$ cat src/rtl/serial_pkg.sv
// Shared definitions for the serial receiver: FSM state encoding,
// frame geometry and the parity helper used by the receive datapath.
package serial_pkg;

    // Receiver FSM states.
    typedef enum logic [1:0] {
        ST_IDLE   = 2'd0,
        ST_DATA   = 2'd1,
        ST_PARITY = 2'd2,
        ST_STOP   = 2'd3
    } rx_state_e;

    // Frame geometry: start + 8 data + parity + stop.
    localparam int DATA_BITS   = 8;
    localparam int FRAME_EDGES = 11;

    // True when the 8 data bits plus the received parity bit do not
    // have the parity selected by odd_sel (0 = even, 1 = odd).
    function automatic logic parity_mismatch(
        input logic [DATA_BITS-1:0] data,
        input logic                 par_bit,
        input logic                 odd_sel
    );
        return (^{data, par_bit}) != odd_sel;
    endfunction

endpackage

$ cat src/rtl/sync_edge_det.sv
// Brings SCin and SDin into the Clk domain through identical flop chains
// and produces a one-cycle sc_rise pulse on each synchronised SCin rise.
// Keeping both chains the same depth preserves their relative alignment,
// so SDin is always sampled with the same skew as the clock it rides on.
module sync_edge_det #(
    parameter int SYNC_STAGES = 2
) (
    input  logic clk,
    input  logic rst,
    input  logic sc_in,
    input  logic sd_in,
    output logic sc_rise,
    output logic sd_sync
);

    logic [SYNC_STAGES-1:0] sc_sync_q;
    logic [SYNC_STAGES-1:0] sc_sync_d;
    logic [SYNC_STAGES-1:0] sd_sync_q;
    logic [SYNC_STAGES-1:0] sd_sync_d;
    logic                   sc_prev_q;
    logic                   sc_prev_d;

    // Next state of both synchroniser chains and the SCin history flop.
    always_comb begin
        sc_sync_d = {sc_sync_q[SYNC_STAGES-2:0], sc_in};
        sd_sync_d = {sd_sync_q[SYNC_STAGES-2:0], sd_in};
        sc_prev_d = sc_sync_q[SYNC_STAGES-1];
    end

    // Synchroniser flops; all clear to 0 so a high SCin at release yields one rise.
    always_ff @(posedge clk or posedge rst) begin
        if (rst) begin
            sc_sync_q <= '0;
            sd_sync_q <= '0;
            sc_prev_q <= 1'b0;
        end else begin
            sc_sync_q <= sc_sync_d;
            sd_sync_q <= sd_sync_d;
            sc_prev_q <= sc_prev_d;
        end
    end

    assign sc_rise = sc_sync_q[SYNC_STAGES-1] & ~sc_prev_q;
    assign sd_sync = sd_sync_q[SYNC_STAGES-1];

endmodule

$ cat src/rtl/sreceiver_sync.sv
// Serial frame receiver: start bit, 8 data bits LSB first, parity, stop.
// SCin/SDin are asynchronous; they are synchronised in sync_edge_det and
// the FSM advances only in the Clk cycle carrying a synchronised SCin rise.
// Accepted frames update PDout/ParErr and pulse PDready; a low stop bit
// pulses FrmErr and leaves PDout/ParErr untouched.
module sreceiver_sync
    import serial_pkg::*;
#(
    parameter bit PARITY_ODD  = 1'b0,
    parameter int SYNC_STAGES = 2
) (
    input  logic                 Clk,
    input  logic                 Reset,
    input  logic                 SCin,
    input  logic                 SDin,
    output logic [DATA_BITS-1:0] PDout,
    output logic                 PDready,
    output logic                 ParErr,
    output logic                 FrmErr
);

    localparam logic [2:0] LAST_BIT = 3'(DATA_BITS - 1);

    logic                 sc_rise;
    logic                 sd_bit;

    rx_state_e            state_q;
    rx_state_e            state_d;
    logic [2:0]           cnt_q;
    logic [2:0]           cnt_d;
    logic [DATA_BITS-1:0] shreg_q;
    logic [DATA_BITS-1:0] shreg_d;
    logic                 mism_q;
    logic                 mism_d;
    logic [DATA_BITS-1:0] pdout_q;
    logic [DATA_BITS-1:0] pdout_d;
    logic                 parerr_q;
    logic                 parerr_d;
    logic                 pdready_q;
    logic                 pdready_d;
    logic                 frmerr_q;
    logic                 frmerr_d;

    sync_edge_det #(
        .SYNC_STAGES (SYNC_STAGES)
    ) u_sync (
        .clk     (Clk),
        .rst     (Reset),
        .sc_in   (SCin),
        .sd_in   (SDin),
        .sc_rise (sc_rise),
        .sd_sync (sd_bit)
    );

    // Frame FSM and datapath next-state; nothing moves without sc_rise,
    // and the two status pulses default low so they last one cycle only.
    always_comb begin
        state_d   = state_q;
        cnt_d     = cnt_q;
        shreg_d   = shreg_q;
        mism_d    = mism_q;
        pdout_d   = pdout_q;
        parerr_d  = parerr_q;
        pdready_d = 1'b0;
        frmerr_d  = 1'b0;

        if (sc_rise) begin
            case (state_q)
                ST_IDLE: begin
                    // A high line is idle; a low bit is the start bit.
                    if (!sd_bit) begin
                        state_d = ST_DATA;
                        cnt_d   = 3'd0;
                    end
                end

                ST_DATA: begin
                    // LSB arrives first, so shifting right leaves bit 0 in place after 8 bits.
                    shreg_d = {sd_bit, shreg_q[DATA_BITS-1:1]};
                    cnt_d   = cnt_q + 3'd1;
                    if (cnt_q == LAST_BIT) begin
                        state_d = ST_PARITY;
                    end
                end

                ST_PARITY: begin
                    mism_d  = parity_mismatch(shreg_q, sd_bit, PARITY_ODD);
                    state_d = ST_STOP;
                end

                ST_STOP: begin
                    if (sd_bit) begin
                        pdout_d   = shreg_q;
                        parerr_d  = mism_q;
                        pdready_d = 1'b1;
                    end else begin
                        frmerr_d  = 1'b1;
                    end
                    // Returning to IDLE here lets a start bit follow immediately.
                    state_d = ST_IDLE;
                end

                default: begin
                    state_d = ST_IDLE;
                end
            endcase
        end
    end

    // All receiver state and registered outputs; reset discards any partial frame.
    always_ff @(posedge Clk or posedge Reset) begin
        if (Reset) begin
            state_q   <= ST_IDLE;
            cnt_q     <= 3'd0;
            shreg_q   <= '0;
            mism_q    <= 1'b0;
            pdout_q   <= '0;
            parerr_q  <= 1'b0;
            pdready_q <= 1'b0;
            frmerr_q  <= 1'b0;
        end else begin
            state_q   <= state_d;
            cnt_q     <= cnt_d;
            shreg_q   <= shreg_d;
            mism_q    <= mism_d;
            pdout_q   <= pdout_d;
            parerr_q  <= parerr_d;
            pdready_q <= pdready_d;
            frmerr_q  <= frmerr_d;
        end
    end

    assign PDout   = pdout_q;
    assign PDready = pdready_q;
    assign ParErr  = parerr_q;
    assign FrmErr  = frmerr_q;

endmodule

$ cat config.mk
export PLATFORM = ihp-sg13g2
export DESIGN_NAME = sreceiver_sync
export DESIGN_NICKNAME = d
export VERILOG_FILES = /design/src/rtl/serial_pkg.sv /design/src/rtl/sync_edge_det.sv /design/src/rtl/sreceiver_sync.sv
export SDC_FILE = /design/constraint.sdc
export NUM_CORES = 1
export LEC_CHECK = 0
export ABC_AREA = 1
export BUFFER_PORTS_ARGS = -buffer_cell sg13g2_buf_2
export CAP_MARGIN = 25
export CELL_PAD_IN_SITES_DETAIL_PLACEMENT = 0
export CELL_PAD_IN_SITES_GLOBAL_PLACEMENT = 2
export CORE_AREA = 22 22 105 108
export DETAILED_ROUTE_END_ITERATION = 8
export DIE_AREA = 0 0 127 130
export HOLD_SLACK_MARGIN = 0.05
export PLACE_DENSITY_LB_ADDON = 0.08
export SLEW_MARGIN = 20
export SYNTH_ARGS = -nofsm -noshare
export SYNTH_HDL_FRONTEND = slang
export SYNTH_HIERARCHICAL = 1
export SYNTH_SLANG_ARGS = --single-unit
export TNS_END_PERCENT = 5
$ cat constraint.sdc
create_clock -name Clk -period 0.84 [get_ports Clk]
set_input_delay 0 -clock Clk [delete_from_list [all_inputs] [get_ports Clk]]
set_output_delay 0 -clock Clk [all_outputs]
set_load 0.01 [all_outputs]
==> flow_summary.json, run 1 <==
{
  "status": "complete, but fails checks",
  "violations": "setup timing",
  "clockBufferDepth": 2,
  "ir_worst_vdd_uv": 20000,
  "drt-initial-drc-count": 21,
  "grt_pass1_wl_um": 6060,
  "worstRegToRegCells": 10,
  "post-dp-hpwl_um": 2690,
  "worstReg2RegStart": "u_sync/sc_sync_q[1]",
  "die_w_um": 127,
  "io_pins": 15,
  "synth_top_area_cell": "dfrbpq_1",
  "hold_viol_final": 0,
  "start_util_pct": 34.0,
  "cpPeakStageDelay_ns": 0.19,
  "power_density_nw_per_um2": 1580,
  "antenna_cells": 0,
  "ant_nets": 0,
  "worstPathCellList": "inv_2 -> nor2_2 -> inv_2 -> a21oi_2 -> nor2_2 -> nor2_2 -> inv_2 -> nor2_2 -> nand2_2 -> a22oi_1",
  "antenna_found_initial": 0,
  "p_seq_share_pct": 60.7,
  "combPwrFrac_pct": 23.1,
  "area_growth_pct": 22.4,
  "cts_root_buf": "buf_4",
  "switchingPower_mw": 1.08,
  "clkSinkCount": 30,
  "synth_area_leaders": "dfrbpq_1 63%, nand2_1 8.1%, o21ai_1 6.2%",
  "path_clk_slew_ns": 0.04,
  "core_area_um2": 6870,
  "setup_viol": 13,
  "setup.worst_path.start": "u_sync/sc_sync_q[1]",
  "gp_congestion": 0.497,
  "postSynthCellCount": 130,
  "synth_comb_area_leader": "simple AND/OR/NAND/NOR gates",
  "p_total_mw": 4.50,
  "start_kind": "register",
  "syn_nets": 134,
  "design_area_um2": 2850,
  "crit_type": "register to register",
  "nFillCells": 436,
  "synthMuxAreaShare_pct": 0.778,
  "worstPathArrival_ns": 1.01,
  "wl_per_cell_um": 19.7,
  "final_common_cell": "dfrbpq_1",
  "worst_hold_slack_ns": 0.0821,
  "layout.nets": 189,
  "port_buffers": 14,
  "drv_fanout": 0,
  "fin_skew_ns": 0.00254,
  "synth_xor_area_share_pct": 2.49,
  "worstPathRequired_ns": 0.94,
  "fin_ws_ns": -0.0713,
  "cts_tree": "done",
  "maxSlewHeadroom_pct": 92.0,
  "die_area_um2": 16500,
  "drive_above_1_share_pct": 27.6,
  "ys_types": 19,
  "min_path_type": "input port to async pin",
  "seq_area_frac_synth_pct": 63.0,
  "worstPathMaxFanout": 3,
  "cpMostUsedCell": "nor2_2",
  "synthDominantCellAreaShare_pct": 63.0,
  "drt_wl_total_um": 3640,
  "gr-total-overflow": 0,
  "swShare_pct": 24.1,
  "fin_crit_ns": 0.911,
  "max-cap-violations": 0,
  "vias": 953,
  "synth_area_per_cell_um2": 17.9,
  "cts.htree.levels": 3,
  "finalCritPeriodShare_pct": 108,
  "endpoint_kind": "register",
  "taps": 0,
  "tightest_slew_ns": 0.200,
  "drc": 0,
  "max_clock_freq_mhz": 1100,
  "track_usage_pct": 3.55,
  "synth_warnings": 4,
  "cts_made_buffers": 9,
  "die_h_um": 130,
  "dr.pass1.iters": 2,
  "r2r_setup_slack_ns": -0.07,
  "synth-simple-area-share_pct": 17.7,
  "synthesis.area_um2": 2330,
  "synth_compound_area_share_pct": 8.56,
  "fin_util_pct": 41.6,
  "clk_latency_ns": 0.22,
  "grt_pass1_vias": 993,
  "vias_per_cell": 5.15,
  "grt_max_degree": 9,
  "ys_ff_latch": 30,
  "rsz0062_at_grt": "yes",
  "cellLeakagePower_nw": 263,
  "num_rows": 22,
  "final_cell_mix": "27 x dfrbpq_1, 26 x nand2_1, 23 x buf_1",
  "tns_ns": -0.518,
  "cp_slowest_cell": "dfrbpq_2",
  "p_int_mw": 3.41,
  "pwr-share-clk_pct": 16.2,
  "placed_area_um2": 2620,
  "slew_violations": 0
}
==> final cells by class <==
cell class	instances	area, um^2	area share (%)
inverters	22	136	4.77
repair buffers	46	412	14.4
multi-input cells	76	689	24.2
flip-flops and latches	30	1480	51.7
clock buffers	9	131	4.58
clock inverters	2	10.9	0.381
==> cell usage after synthesis <==
cell	number
nand2_1	26
nand3_1	4
nand2_2	5
o21ai_1	16
nor2_2	5
a21oi_1	2
buf_4	1
a22oi_1	2
a21oi_2	1
mux2_1	1
dfrbpq_1	30
xnor2_1	4
nand2b_1	1
inv_2	5
inv_4	1
buf_8	1
inv_1	16
nor3_1	3
nor2_1	6
==> cell families after synthesis <==
group / Yosys count
and+or+nand+nor: 50
DFF: 30
buffers and inverters: 24
AOI/OAI and AO/OA: 21
xor gates and xnor gates: 4
muxes: 1
==> repair_timing <==
action | in CTS | in global routing
setup buffers | 2 | 5
hold endpoints to repair | 2 | 0
endpoints found under the setup margin | 20 | 24
resized for setup | 2 | 2
pin swaps | 1 | 7
hold buffers | 2 | 0
==> flip-flops by register name, indices dropped and copies added (netlist names) <==
signal,flops
u_sync/sc_prev_q,1
PDout,8
FrmErr,1
u_sync/sc_sync_q,2
state_q,2
PDready,1
mism_q,1
ParErr,1
shreg_q,8
u_sync/sd_sync_q,2
cnt_q,3
==> per-layer routing <==
metal   vias up  global-route usage [%]  routed length (um)
Metal1      539                       -                   -
Metal2      410                    8.29                1890
Metal3        4                    6.11                1740
Metal4        0                       0                   8
Metal5        -                       0                   0
==> final timing paths <==
path / end
min in group Clk: u_sync/sd_sync_q[1]
setup reg to reg: cnt_q[2]
max in group asynchronous: PDout[3]
setup / recovery: cnt_q[2]
hold reg to reg: u_sync/sd_sync_q[1]
hold / removal: u_sync/sc_prev_q
==> power by group through the flow <==
| stage | clock, mW | combinational, mW | sequential (mW) |
|---|---|---|---|
| floorplan | 0 | 0.654 | 2.74 |
| global placement | 0 | 1.03 | 2.74 |
| detailed placement | 0 | 1.03 | 2.75 |
| CTS | 0.764 | 1.05 | 2.74 |
| global route | 0.826 | 1.20 | 2.77 |
| finish | 0.730 | 1.04 | 2.73 |
==> metrics by stage <==
stage | worst slack, ns | std cells
floorplan | -0.0104 | 130
global placement | -0.0354 | 165
global route | -0.180 | 185
detailed placement | -0.0619 | 165
finish | -0.0713 | 185
CTS | -0.0669 | 180
==> critical path, delay by kind of cell, from the launching register on <==
family / cells / cell delay [ns]
AND/OR/NAND/NOR: 5 / 0.34
flip-flops: 1 / 0.19
AO/OA/AOI/OAI: 2 / 0.15
buffers and inverters: 3 / 0.12
Note: power is estimated with default switching activity, not from simulation.
==> run 2: changes to the inputs <==
- SETUP_SLACK_MARGIN: default -> 0.1
==> flow_summary.json, run 2 (synthesis results as in run 1) <==
{
  "drv_fanout": 0,
  "gp_congestion": 0.497,
  "vias_per_cell": 5.21,
  "die_w_um": 127,
  "cp-endpoint": "cnt_q[2]",
  "nFillCells": 441,
  "fin_crit_ns": 0.915,
  "dr.pass1.iters": 3,
  "slew_violations": 0,
  "cts_root_buf": "buf_4",
  "worstReg2RegStart": "u_sync/sc_sync_q[1]",
  "violations": "setup timing",
  "port_buffers": 14,
  "place_ws_ns": -0.0619,
  "drive_above_1_share_pct": 29.7,
  "worstPathMaxFanout": 3,
  "track_usage_pct": 3.62,
  "layout.nets": 189,
  "endpoint_kind": "register",
  "ant_nets": 0,
  "cellLeakagePower_nw": 261,
  "path_clk_slew_ns": 0.04,
  "hold_viol_final": 0,
  "maxSlewHeadroom_pct": 91.9,
  "cts_made_buffers": 9,
  "cts_tree": "done",
  "wl_per_cell_um": 20.0,
  "worstRegToRegCells": 10,
  "status": "complete, but fails checks",
  "setup_viol": 13,
  "max_clock_freq_mhz": 1090,
  "fin_ws_ns": -0.0747,
  "cts.htree.levels": 3,
  "worstPathArrival_ns": 1.01,
  "final_common_cell": "dfrbpq_1",
  "taps": 0,
  "r2r_setup_slack_ns": -0.07,
  "setup.worst_path.start": "u_sync/sc_sync_q[1]",
  "tns_ns": -0.542,
  "worstPathRequired_ns": 0.94,
  "start_util_pct": 34.0,
  "core_area_um2": 6870,
  "finalCritPeriodShare_pct": 109,
  "grt_pass1_vias": 992,
  "tightest_slew_ns": 0.204,
  "min_path_type": "input port to async pin",
  "power_density_nw_per_um2": 1580,
  "rr_endpoint": "cnt_q[2]",
  "drt_wl_total_um": 3700,
  "antenna_cells": 0,
  "ir_worst_vdd_uv": 20200,
  "final_cell_mix": "26 x dfrbpq_1, 25 x nand2_1, 23 x buf_1",
  "die_area_um2": 16500,
  "crit_type": "register to register",
  "clkSinkCount": 30,
  "clk_latency_ns": 0.22,
  "antenna_found_initial": 0,
  "rsz0062_at_grt": "yes",
  "max-cap-violations": 0,
  "post-dp-hpwl_um": 2690,
  "vias": 964,
  "drc": 0,
  "drt-initial-drc-count": 22,
  "io_pins": 15,
  "clockBufferDepth": 2,
  "gr-total-overflow": 0,
  "die_h_um": 130,
  "num_rows": 22,
  "area_growth_pct": 23.0,
  "start_kind": "register",
  "grt_max_degree": 9,
  "grt_pass1_wl_um": 6180,
  "fin_skew_ns": 0.00501
}
## run 2: area by class of cell
class | instances | area (um^2) | share of cell area [%]
clock buffer | 9 | 131 | 4.55
clock inverter | 2 | 10.9 | 0.380
inverter | 22 | 136 | 4.74
multi-input combinational | 76 | 702 | 24.5
sequential | 30 | 1480 | 51.5
timing repair buffer | 46 | 412 | 14.4
## run 2: worst max-delay path: stages (launching register included)
cell	delay, ns
dfrbpq_2	0.19
inv_2	0.03
nor2_2	0.09
inv_2	0.05
a21oi_2	0.08
nor2_2	0.05
nor2_2	0.06
inv_2	0.04
nor2_2	0.08
nand2_2	0.06
a22oi_1	0.07
## run 2: report_power, final
part	switching, mW	internal (mW)	total, mW
registers	0.189	2.55	2.74
logic	0.576	0.482	1.06
clock network	0.337	0.397	0.735
## run 2: worst min path at each step
stage                      from             endpoint  slack, ns  depth (start not counted)
after floorplan            SCin  u_sync/sc_sync_q[0]       0.03                          0
after global placement     SDin  u_sync/sd_sync_q[0]       0.09                          1
after detailed placement   SCin  u_sync/sc_sync_q[0]       0.09                          1
after CTS                 Reset     u_sync/sc_prev_q       0.08                          2
after global routing      Reset     u_sync/sc_prev_q       0.08                          2
final                     Reset     u_sync/sc_prev_q       0.08                          2
## run 2: what timing repair did
action / 4_1_cts / 5_1_grt
endpoints found under the hold margin: 2 / 0
pin swaps: 4 / 7
gates resized for setup: 5 / 3
hold buffers: 2 / 0
setup buffers: 2 / 5
endpoints found under the setup margin: 24 / 25
## run 2: stage by stage
step	cell area (um^2)	hold slack [ns]	utilization, %	std cells	power (mW)
4_1_cts	2820	0.0793	41.1	180	4.57
3_5_place_dp	2620	0.0923	38.1	165	3.78
6_report	2870	0.0820	41.8	185	4.53
2_1_floorplan	2330	0.0322	-	130	3.39
3_3_place_gp	2620	0.0928	38.1	165	3.77
5_1_grt	2870	0.0818	41.8	185	4.83
## run 2: per-layer routing
metal,up-vias,global-route usage (%),wire (um)
Metal3,4,6.15,1760
Metal4,0,0,8
Metal5,-,0,0
Metal2,422,8.57,1930
Metal1,538,-,-
==> run 3: changes to the inputs <==
- clock period: 0.84 -> 0.8 ns (I/O delays scaled with it)
==> flow_summary.json, run 3 (synthesis results as in run 1) <==
{
  "p_total_mw": 4.86,
  "final_common_cell": "buf_1",
  "dr.pass1.iters": 4,
  "taps": 0,
  "placed_area_um2": 2730,
  "gr-usage-metal2_pct": 8.32,
  "maxSlewHeadroom_pct": 89.3,
  "power_density_nw_per_um2": 1650,
  "track_usage_pct": 3.69,
  "cts.htree.levels": 3,
  "max_clock_freq_mhz": 1100,
  "vias_per_cell": 5.22,
  "grt_pass1_vias": 1102,
  "final_cell_mix": "28 x buf_1, 26 x dfrbpq_1, 25 x nand2_1",
  "rsz0062_at_grt": "yes",
  "cts_root_buf": "buf_4",
  "die_h_um": 130,
  "die_w_um": 127,
  "switchingPower_mw": 1.21,
  "fin_skew_ns": 0.00149,
  "vias": 1002,
  "violations": "setup timing",
  "use_metal4_pct": 0,
  "port_buffers": 14,
  "drc": 0,
  "ir_worst_vdd_uv": 7650,
  "ant_nets": 0,
  "finalCritPeriodShare_pct": 113,
  "post-dp-hpwl_um": 2780,
  "p_seq_share_pct": 58.8,
  "status": "complete, but fails checks",
  "cts_made_buffers": 9,
  "worstPathMaxFanout": 8,
  "tightest_slew_ns": 0.269,
  "layout.nets": 196,
  "slew_violations": 0,
  "clk_latency_ns": 0.22,
  "grt_pass1_wl_um": 6480,
  "nFillCells": 434,
  "gp_congestion": 0.498,
  "drt_wl_total_um": 3770,
  "worstPathArrival_ns": 1.01,
  "pwr-share-clk_pct": 16.0,
  "hold_viol_final": 0,
  "num_rows": 22,
  "antenna_found_initial": 0,
  "die_area_um2": 16500,
  "grt_max_degree": 9,
  "grt-busiest-layer": "Metal2",
  "crit_type": "register to register",
  "fin_ws_ns": -0.107,
  "area_growth_pct": 26.8,
  "final-seq-area_um2": 1480,
  "fin_crit_ns": 0.907,
  "drv_fanout": 0,
  "combPwrFrac_pct": 25.2,
  "drive_above_1_share_pct": 30.2,
  "start_kind": "register",
  "io_pins": 15,
  "setup_viol": 22,
  "core_area_um2": 6870,
  "multiInputGateArea_um2": 711,
  "gr-total-overflow": 0,
  "path_clk_slew_ns": 0.04,
  "wl_per_cell_um": 19.6,
  "swShare_pct": 24.8,
  "min_path_type": "input port to async pin",
  "worst_hold_slack_ns": 0.0924,
  "start_util_pct": 34.0,
  "cellLeakagePower_nw": 257,
  "endpoint_kind": "register",
  "design_area_um2": 2960,
  "antenna_cells": 0,
  "worstPathRequired_ns": 0.90,
  "p_int_mw": 3.66,
  "clockBufferDepth": 2,
  "drt-initial-drc-count": 15,
  "metal3_usage_pct": 6.59,
  "clkSinkCount": 30,
  "cts_tree": "done",
  "max-cap-violations": 0
}
[run 3: cell count changes in the layout (fill, tap and decap cells not counted), sizes merged]
cell,before,now
buf,53,60
[run 3: power groups by stage]
stage / sequential (mW) / clock (mW) / combinational [mW]
after floorplan: 2.88 / 0 / 0.687
after global placement: 2.86 / 0 / 1.18
after detailed placement: 2.87 / 0 / 1.20
after CTS: 2.86 / 0.813 / 1.23
after global routing: 2.90 / 0.885 / 1.41
final: 2.86 / 0.776 / 1.23
[run 3: worst max-delay path, cell delays in order (launching register included)]
cell	delay, ns
dfrbpq_2	0.19
inv_2	0.03
nor2_2	0.09
nand2_2	0.09
nor2_2	0.07
nand2_2	0.11
buf_4	0.12
nand2_1	0.05
o21ai_1	0.05
[run 3: final cells by class]
type,count,area share (%)
clock buffers,9,4.42
clock inverters,2,0.368
inverters,22,4.60
multi-input cells,76,24.1
flip-flops and latches,30,50.0
repair buffers,53,16.6
[run 3: metrics by stage]
step	utilization (%)	setup TNS, ns	setup WS (ns)	instances
2_1_floorplan	-	-0.501	-0.0504	130
3_3_place_gp	39.7	-0.659	-0.0714	176
3_5_place_dp	39.7	-1.32	-0.109	176
4_1_cts	42.6	-1.50	-0.116	190
5_1_grt	43.0	-4.08	-0.225	192
6_report	43.0	-1.68	-0.107	192
[run 3: worst paths after layout]
check / startpoint / to / slack, ns / depth (start not counted)
max in group asynchronous: Reset / PDready / 0.42 / 3
worst max-delay path: u_sync/sc_sync_q[1] / PDout[4] / -0.11 / 8
min in group Clk: u_sync/sd_sync_q[0] / u_sync/sd_sync_q[1] / 0.19 / 0
worst max register to register: u_sync/sc_sync_q[1] / PDout[4] / -0.11 / 8
worst min register to register: u_sync/sd_sync_q[0] / u_sync/sd_sync_q[1] / 0.19 / 0
worst min-delay path: Reset / u_sync/sc_sync_q[1] / 0.09 / 2
[run 3: repair_timing]
action | 4_1_cts | 5_1_grt
endpoints found under the setup margin | 24 | 25
setup buffers | 1 | 2
hold buffers | 2 | 0
endpoints found under the hold margin | 2 | 0
gates resized for setup | 6 | 4
pin swaps | 2 | 4
[run 3: routing by layer]
metal   wire length (um)  part of all wire [%]
Metal2              1850                    49
Metal3              1900                    51
Metal5                 0                     0
Metal4                18                  0.48
